$ cat src/rtl/gelato_register_bank_responder.sv
// gelato_register_bank_responder
// Responder side of the register collect protocol: takes one multi-operand
// request, grants at most one operand per register bank, reads the banked
// 1R1W storage and returns a single response. Losing operands are dropped.
// Optional feature macro: GELATO_RF_ZERO_REG_EN (address 0 hard-wired to zero).
module gelato_register_bank_responder #(
    parameter int unsigned COLLECTOR_SIZE = 4,
    parameter int unsigned BANK_NUM       = 4,
    parameter int unsigned REG_ADDR_W     = 5,
    parameter int unsigned DATA_W         = 32,
    localparam int unsigned BW            = $clog2(BANK_NUM),
    localparam int unsigned CW            = $clog2(COLLECTOR_SIZE),
    localparam int unsigned OPS           = 4,
    localparam int unsigned IW            = 2
) (
    input  logic                                 clk,
    input  logic                                 rst_n,
    input  logic                                 req_valid,
    output logic                                 req_ready,
    input  logic [COLLECTOR_SIZE-1:0]            req_entry_valid,
    input  logic [COLLECTOR_SIZE*CW-1:0]         req_collector_num,
    input  logic [COLLECTOR_SIZE*OPS*REG_ADDR_W-1:0] req_reg_num,
    input  logic [COLLECTOR_SIZE*OPS-1:0]        req_reg_valid,
    output logic                                 rsp_valid,
    input  logic                                 rsp_ready,
    output logic [BANK_NUM-1:0]                  rsp_data_valid,
    output logic [BANK_NUM*CW-1:0]               rsp_collector_idx,
    output logic [BANK_NUM*IW-1:0]               rsp_reg_index,
    output logic [BANK_NUM*DATA_W-1:0]           rsp_data,
    input  logic                                 wb_valid,
    input  logic [REG_ADDR_W-1:0]                wb_reg,
    input  logic [DATA_W-1:0]                    wb_data
);

    localparam int unsigned RW   = REG_ADDR_W - BW;
    localparam int unsigned ROWS = 1 << RW;

    typedef enum logic [1:0] {
        IDLE = 2'd0,
        READ = 2'd1,
        RESP = 2'd2
    } state_t;

    state_t                  state;

    // Grant latched at accept time, consumed by the read stage
    logic [BANK_NUM-1:0]     sel_valid;
    logic [BANK_NUM*CW-1:0]  sel_coll;
    logic [BANK_NUM*IW-1:0]  sel_idx;
    logic [BANK_NUM*RW-1:0]  sel_row;

    logic [BANK_NUM-1:0]     arb_valid;
    logic [BANK_NUM*CW-1:0]  arb_coll;
    logic [BANK_NUM*IW-1:0]  arb_idx;
    logic [BANK_NUM*RW-1:0]  arb_row;

    logic [DATA_W-1:0]       mem [BANK_NUM][ROWS];
    logic [DATA_W-1:0]       rd_word [BANK_NUM];

    logic [BW-1:0]           wb_bank;
    logic [RW-1:0]           wb_row;
    logic                    wb_en;
    logic                    unused_op0;

    assign wb_bank = wb_reg[BW-1:0];
    assign wb_row  = wb_reg[REG_ADDR_W-1:BW];

`ifdef GELATO_RF_ZERO_REG_EN
    assign wb_en = wb_valid && (wb_reg != '0);
`else
    assign wb_en = wb_valid;
`endif

    // Operand field 0 of every slot carries no operand
    always_comb begin
        unused_op0 = 1'b0;
        for (int i = 0; i < int'(COLLECTOR_SIZE); i++) begin
            unused_op0 = unused_op0 ^ (^req_reg_num[(i*OPS)*REG_ADDR_W +: REG_ADDR_W])
                                    ^ req_reg_valid[i*OPS];
        end
    end

    // Per-bank priority pick: first live operand in slot-major, operand-minor order
    always_comb begin
        arb_valid = '0;
        arb_coll  = '0;
        arb_idx   = '0;
        arb_row   = '0;
        for (int b = 0; b < int'(BANK_NUM); b++) begin
            for (int i = 0; i < int'(COLLECTOR_SIZE); i++) begin
                for (int j = 1; j < int'(OPS); j++) begin
                    if (!arb_valid[b] && req_entry_valid[i] && req_reg_valid[i*OPS+j] &&
                        (req_reg_num[(i*OPS+j)*REG_ADDR_W +: BW] == BW'(b))) begin
                        arb_valid[b]          = 1'b1;
                        arb_coll[b*CW +: CW]  = req_collector_num[i*CW +: CW];
                        arb_idx[b*IW +: IW]   = IW'(j);
                        arb_row[b*RW +: RW]   = req_reg_num[(i*OPS+j)*REG_ADDR_W+BW +: RW];
                    end
                end
            end
        end
    end

    // Bank read port with write-first bypass of a same-cycle writeback
    always_comb begin
        for (int b = 0; b < int'(BANK_NUM); b++) begin
            rd_word[b] = mem[b][sel_row[b*RW +: RW]];
            if (wb_en && (wb_bank == BW'(b)) && (wb_row == sel_row[b*RW +: RW])) begin
                rd_word[b] = wb_data;
            end
`ifdef GELATO_RF_ZERO_REG_EN
            if ((b == 0) && (sel_row[RW-1:0] == '0)) begin
                rd_word[b] = '0;
            end
`endif
        end
    end

    // Register storage write port, independent of the request FSM
    always_ff @(posedge clk) begin
        if (wb_en) begin
            mem[wb_bank][wb_row] <= wb_data;
        end
    end

    // Request/response sequencing with registered handshake and response fields
    always_ff @(posedge clk or negedge rst_n) begin
        if (!rst_n) begin
            state             <= IDLE;
            req_ready         <= 1'b1;
            rsp_valid         <= 1'b0;
            rsp_data_valid    <= '0;
            rsp_collector_idx <= '0;
            rsp_reg_index     <= '0;
            rsp_data          <= '0;
            sel_valid         <= '0;
            sel_coll          <= '0;
            sel_idx           <= '0;
            sel_row           <= '0;
        end else begin
            case (state)
                IDLE: begin
                    if (req_valid) begin
                        sel_valid <= arb_valid;
                        sel_coll  <= arb_coll;
                        sel_idx   <= arb_idx;
                        sel_row   <= arb_row;
                        req_ready <= 1'b0;
                        state     <= READ;
                    end
                end
                READ: begin
                    rsp_valid         <= 1'b1;
                    rsp_data_valid    <= sel_valid;
                    rsp_collector_idx <= sel_coll;
                    rsp_reg_index     <= sel_idx;
                    for (int b = 0; b < int'(BANK_NUM); b++) begin
                        rsp_data[b*DATA_W +: DATA_W] <= sel_valid[b] ? rd_word[b] : '0;
                    end
                    state <= RESP;
                end
                RESP: begin
                    if (rsp_ready) begin
                        rsp_valid         <= 1'b0;
                        rsp_data_valid    <= '0;
                        rsp_collector_idx <= '0;
                        rsp_reg_index     <= '0;
                        rsp_data          <= '0;
                        req_ready         <= 1'b1;
                        state             <= IDLE;
                    end
                end
                default: begin
                    rsp_valid <= 1'b0;
                    req_ready <= 1'b1;
                    state     <= IDLE;
                end
            endcase
        end
    end

endmodule
$ cat config.mk
export PLATFORM = ihp-sg13g2
export DESIGN_NAME = gelato_register_bank_responder
export DESIGN_NICKNAME = d
export VERILOG_FILES = /design/src/rtl/gelato_register_bank_responder.sv
export SDC_FILE = /design/constraint.sdc
export NUM_CORES = 1
export LEC_CHECK = 0
export ABC_AREA = 1
export BUFFER_PORTS_ARGS = -buffer_cell sg13g2_buf_2
export CAP_MARGIN = 40
export CORE_ASPECT_RATIO = 0.7
export CORE_UTILIZATION = 55
export DETAILED_ROUTE_END_ITERATION = 10
export HOLD_SLACK_MARGIN = 0.12
export PLACE_DENSITY = 0.79
export SLEW_MARGIN = 20
export SYNTH_ARGS = -nofsm -noshare
export SYNTH_HDL_FRONTEND = slang
export SYNTH_SLANG_ARGS = --single-unit
$ cat constraint.sdc
create_clock -name clk -period 1.65 [get_ports clk]
set_input_delay 0.33 -clock clk [delete_from_list [all_inputs] [get_ports clk]]
set_output_delay 0.33 -clock clk [all_outputs]
set_load 0.03 [all_outputs]
==> flow_metrics.tcl, run 1 <==
set metrics [dict create \
    hold_violations 0 \
    synth_top_cell_area_share 0.554 \
    drv_cap 0 \
    p_leak_nw 4660 \
    swShare 0.272 \
    clock_sinks 1208 \
    ant_nets 0 \
    start_util 0.554 \
    synthSimpleGateAreaFrac 0.160 \
    post-route-period-util 0.978 \
    gp_congestion 0.530 \
    synthTopCellsByCount "o21ai_1 (1821), nand2_1 (1321), dfrbpq_1 (1208), inv_1 (668), buf_1 (651)" \
    netlist_area_mm2 0.107 \
    slew_headroom 0.783 \
    synth_comb_area_leader "compound AO/OA/AOI/OAI gates" \
    synth_cell_types 32 \
    io_buffers 275 \
    drv_fanout 1 \
    skew_ps 22.2 \
    areaGrowthSynthToFinish_pct 24.7 \
    grt_start_max_net_pins 17 \
    final_cells 9148 \
    yosysSeqAreaShare 0.554 \
    ir_drop_mv 17.5 \
    firstDrtPassIters 5 \
    die_w_um 562 \
    taps 0 \
    grt_overflow 0 \
    cp.arrival_ps 1910 \
    setup_viol 0 \
    num-fill-cells 8862 \
    vias 56812 \
    fmax_mhz 620 \
    power_switching_mw 27.9 \
    htree_levels 5 \
    power_density_mw_per_mm2 770 \
    critPathMaxFanout 7 \
    die_h_um 404 \
    die-area_mm2 0.227 \
    dpl_cell_area_mm2 0.123 \
    drc 0 \
    route.detailed.wl_per_inst_um 30.5 \
    hold_class "in2reg" \
    combPwrFrac 0.242 \
    start_kind "primary input" \
    cts_made_buffers 200 \
    final_util 0.690 \
    yosys_warnings 1 \
    drt_iter0_drc 4544 \
    grt_pass1_wl_um 409000 \
    violations "fanout limit" \
    num_rows 97 \
    clkTransAtPathRegs_ps 20 \
    synth_xor_area_frac 0.00150 \
    hpwl_um 215000 \
    via_per_inst 6.21 \
    coreArea_mm2 0.193 \
    grt_pass1_vias 54333 \
    final_cell_area_mm2 0.133 \
    worstSetupPathType "in2reg" \
    cp.required_ps 1950 \
    antenna_found_initial 5 \
    cts_root_buf "buf_16" \
    synth_compound_area_frac 0.203 \
    clk_latency_ps 430 \
    io_pins 300 \
    outcome "complete, but fails checks" \
    drive_gt1_frac 0.108 \
    track_usage 0.153 \
    syn_avg_cell_area_um2 15.2 \
    end_kind "register" \
    finish.net_count 9290 \
    synthMuxAreaShare 0 \
    min_period_ps 1610 \
    worstMarginPinSlew_ps 544 \
    yosysMostFrequentCell "o21ai_1" \
    seqPwrFrac 0.489 \
    synth.area.top_cells "dfrbpq_1 (55%), o21ai_1 (15%), nand2_1 (9.0%), a21oi_1 (4.6%), buf_1 (4.4%)" \
    slew_violations 0 \
    power.total_mw 103 \
    rsz0062_at_grt "false" \
    synthFlopType "dfrbpq_1" \
    yosysTopAreaCell "dfrbpq_1" \
    clock_path_buffers 4 \
    dp.cells 8925 \
    synth_cells 7044 \
    drt_wl_total_um 279000 \
    p_int_mw 74.6 \
    ys_seq_elements 1208 \
    cts_tree "built" \
    clock_power_share 0.269 \
]
final timing paths:
check | endpoint | cells after the start | startpoint | slack [ps]
worst max-delay path | sel_row[6] | 13 | req_valid | 40
worst min-delay path | rsp_data[27] | 3 | wb_data[27] | 230
worst max register to register | sel_row[6] | 12 | state[0] | 80
worst min register to register | mem[1][53] | 2 | mem[1][53] | 280
max in group asynchronous | rsp_data[24] | 4 | rst_n | 850
min in group asynchronous | rsp_data[90] | 2 | rst_n | 260
power groups by stage:
stage	logic, mW	clock network [mW]	registers, mW
after detailed placement	23.8	0	50.3
after CTS	24.2	27.5	50.0
after global placement	22.9	0	50.1
final	24.8	27.6	50.1
after global routing	27.0	28.5	50.5
after floorplan	13.7	0	50.2
kinds of logic (layout without fill, tap and decap cells):
| family | count (synthesis) | count (layout) |
|---|---|---|
| buf+inv | 1343 | 2423 |
| flops | 1208 | 1208 |
| xor+xnor | 11 | 11 |
| other cells | 1 | 1025 |
| compound gates | 2387 | 2387 |
| simple gates | 2094 | 2094 |
area by class of cell:
class	instances	area [um^2]	area share
inverter	672	3670	0.0276
clock buffer	209	9480	0.0712
sequential	1208	59200	0.444
multi-input combinational	4492	39000	0.293
antenna	1	5.44	0.0000409
timing repair buffer	1542	14400	0.108
tie	1024	7430	0.0558
timing repair:
action,CTS,global route
gates resized for setup,6,8
hold endpoints to repair,17,0
pin swaps,0,2
setup buffers,0,0
endpoints found under the setup margin,4,29
hold buffers,13,0
cells in the final DEF, fill, tap and decap left out, drive strengths merged, types with 2 or more instances in the layout:
master,instances
inv,672
a21o,5
nand2b,16
buf,1738
xnor2,11
nor4,28
tiehi,1024
dlygate4sd3,13
dfrbpq,1208
nor3,57
nor2b,27
nand2,1338
a22oi,15
nand4,13
nand3,326
o21ai,1821
a21oi,545
nand3b,2
and3,134
nor2,151
flip-flops by register name (all words and copies together), names as in the netlist:
name / count
sel_coll: 8
rsp_data_valid: 4
mem: 1024
sel_valid: 4
sel_idx: 8
rsp_reg_index: 8
req_ready: 1
rsp_collector_idx: 8
sel_row: 12
rsp_data: 128
rsp_valid: 1
state: 2
per-stage QoR:
step                      setup TNS (ps)  worst slack (ps)  hold WS, ps
final                                  0              36.3          234
after global routing                   0            0.0948          126
after CTS                              0             0.515          129
after detailed placement           -7640              -315          281
after global placement             -4310              -215          276
after floorplan                     -108             -28.0          268
metal layers:
metal | GRT usage | wire length, um | vias to the layer above
Metal3 | 0.255 | 127000 | 2778
Metal2 | 0.352 | 129000 | 26477
Metal5 | 0.00106 | 1640 | -
Metal4 | 0.0133 | 21900 | 144
Metal1 | - | - | 27413
critical path, stage by stage:
cell and delay [ps]:
dlygate4sd3_1 340, buf_2 80, nand2_2 90, buf_2 140, a21oi_1 90, nand3_1 100, nor3_1 130, nand3_1 120
nor3_1 140, buf_2 130, nand3_1 110, nor2_1 70, nor2_1 40
No activity file was read; power rests on OpenSTA's default activity.
==> run 2: changes to the inputs <==
CORE_UTILIZATION = 45   (was 55)
PLACE_DENSITY = 0.66   (was 0.79)
==> run 2 against run 1 <==
- the flow still finishes with violations (fanout limit)
- flip-flop and latch count unchanged
- non-clock buffer count shrank 12
- final cell count down 0.12%
- clock power about the same
- utilization shrank 12 points
- clock-buffer cell count is the same
- first-iteration DRC count down 18%
- via count is 3.7% lower
- wire length up 0.16%
- clock skew increased by 4.4 ps
- sequential share of layout area down 0.33 points
- critical endpoint is now sel_row[3]
- largest power group unchanged
==> flow_metrics.tcl, run 2 (same netlist as run 1, synthesis figures left out) <==
set metrics [dict create \
    worstPathCellList "dlygate4sd3_1 -> buf_2 -> nand2_2 -> inv_1 -> buf_4 -> o21ai_1 -> a21oi_1 -> nand2_1 -> nor2_1 -> nand2_1 -> nor2_1 -> nand2_1 -> nor2_1 -> nand2_1 -> nor2_1 -> nand2_1 -> nor2_1 -> nor2_1" \
    drt_wl_total_um 280000 \
    worstSetupPathType "in2reg" \
    violations "fanout limit" \
    final_cell_area_mm2 0.134 \
    io_buffers 275 \
    cts_tree "built" \
    critPathMaxFanout 7 \
    hpwl_um 218000 \
    ant_nets 0 \
    cp_common_cell "nor2_1" \
    drv_cap 0 \
    multiInputGateArea_mm2 0.0390 \
    firstDrtPassIters 5 \
    slew_violations 0 \
    fmax_mhz 632 \
    regMostFlops "mem" \
    layout.cells.most_common "o21ai_1" \
    via_per_inst 5.99 \
    areaGrowthSynthToFinish_pct 25.6 \
    num-fill-cells 12737 \
    finish.net_count 9278 \
    taps 0 \
    seqPwrFrac 0.487 \
    hold_class "in2reg" \
    slew_headroom 0.739 \
    use_metal4 0.00218 \
    route.detailed.wl_per_inst_um 30.6 \
    power.total_mw 103 \
    vias 54711 \
    clock_power_share 0.270 \
    skew_ps 26.5 \
    dp.cells 8907 \
    grt_use_metal3 0.228 \
    die_h_um 443 \
    drt_iter0_drc 3747 \
    start_util 0.454 \
    mostFrequentLayoutCells "o21ai_1 (1821), nand2_1 (1317), dfrbpq_1 (1208)" \
    start_kind "primary input" \
    largest_registers "mem x1024, rsp_data x128, sel_row x12" \
    die_w_um 617 \
    grt_pass1_wl_um 407000 \
    grt_pass1_vias 54212 \
    antenna_found_initial 7 \
    cts_made_buffers 200 \
    clk_latency_ps 440 \
    drive_gt1_frac 0.116 \
    grt_start_max_net_pins 17 \
    top_usage_layer "Metal2" \
    worst_hold_slack_ps 225 \
    io_pins 300 \
    coreArea_mm2 0.235 \
    p_int_mw 74.8 \
    combPwrFrac 0.242 \
    power_density_mw_per_mm2 765 \
    post-route-period-util 0.959 \
    rsz0062_at_grt "false" \
    seqCellArea_mm2 0.0592 \
    metal2_usage 0.285 \
    cp.required_ps 1950 \
    clock_sinks 1208 \
    end_kind "register" \
    gp_congestion 0.513 \
    track_usage 0.128 \
    num_rows 107 \
    critPathMaxStageDelay_ps 350 \
    die-area_mm2 0.273 \
    final_cells 9137 \
    cts_root_buf "buf_16" \
    crit_path_top_delay_cell "dlygate4sd3_1" \
    swShare 0.271 \
    min_period_ps 1580 \
    cp.arrival_ps 1890 \
    p_leak_nw 7150 \
    worstMarginPinSlew_ps 653 \
    dpl_cell_area_mm2 0.124 \
    clock_path_buffers 4 \
    clkTransAtPathRegs_ps 20 \
    ir_drop_mv 30.7 \
    outcome "complete, but fails checks" \
    drv_fanout 1 \
    drc 0 \
    hold_violations 0 \
    grt_overflow 0 \
    power_switching_mw 27.8 \
    largest_reg_flops 1024 \
    htree_levels 5 \
    setup_viol 0 \
]
-- run 2: metal layers --
metal | up-vias | wire (um)
Metal2 | 25622 | 132000
Metal5 | - | 1150
Metal1 | 27425 | -
Metal3 | 1587 | 135000
Metal4 | 77 | 11300
-- run 2: repair_timing --
| item | in CTS | in global routing |
|---|---|---|
| setup endpoints to repair | 0 | 21 |
| setup buffers | 0 | 2 |
| resized for setup | 0 | 8 |
| hold buffers | 16 | 1 |
| endpoints found under the hold margin | 17 | 1 |
-- run 2: power groups by stage --
stage                     clock network (mW)  logic [mW]  registers (mW)
after floorplan                            0        13.7            50.2
after global placement                     0        23.8            50.1
after detailed placement                   0        24.3            50.3
after CTS                               27.8        24.5            50.0
after global routing                    28.9        27.4            50.4
final                                   27.8        24.9            50.0
-- run 2: critical path, delay by kind of cell --
family	cells	cell delay [ps]
AOI/OAI and AO/OA	2	120
buffers and inverters	4	610
and+or+nand+nor	12	810
-- run 2: metrics by stage --
stage                     utilization  worst slack [ps]  TNS [ps]
after global placement          0.528              -209     -4350
after floorplan                     -             -28.0      -108
after global routing            0.570              1.49         0
final                           0.570              66.8         0
after detailed placement        0.528              -231    -11010
after CTS                       0.570              17.5         0
-- run 2: final timing paths --
check	from	endpoint	slack, ps	cells after the start
worst min-delay path	wb_data[24]	rsp_data[24]	230	3
min in group asynchronous	rst_n	rsp_data_valid[3]	330	3
worst max register to register	state[1]	sel_row[3]	130	17
worst max-delay path	req_valid	sel_row[3]	70	18
max in group asynchronous	rst_n	rsp_reg_index[3]	890	4
worst min register to register	mem[1][222]	mem[1][222]	280	2
-- run 2: cell type report --
cell class,instances,area share
tie,1024,0.0554
sequential,1208,0.441
multi-input combinational,4492,0.291
timing repair buffer,1530,0.115
antenna,2,0.0000812
inverter,672,0.0274
clock buffer,209,0.0707
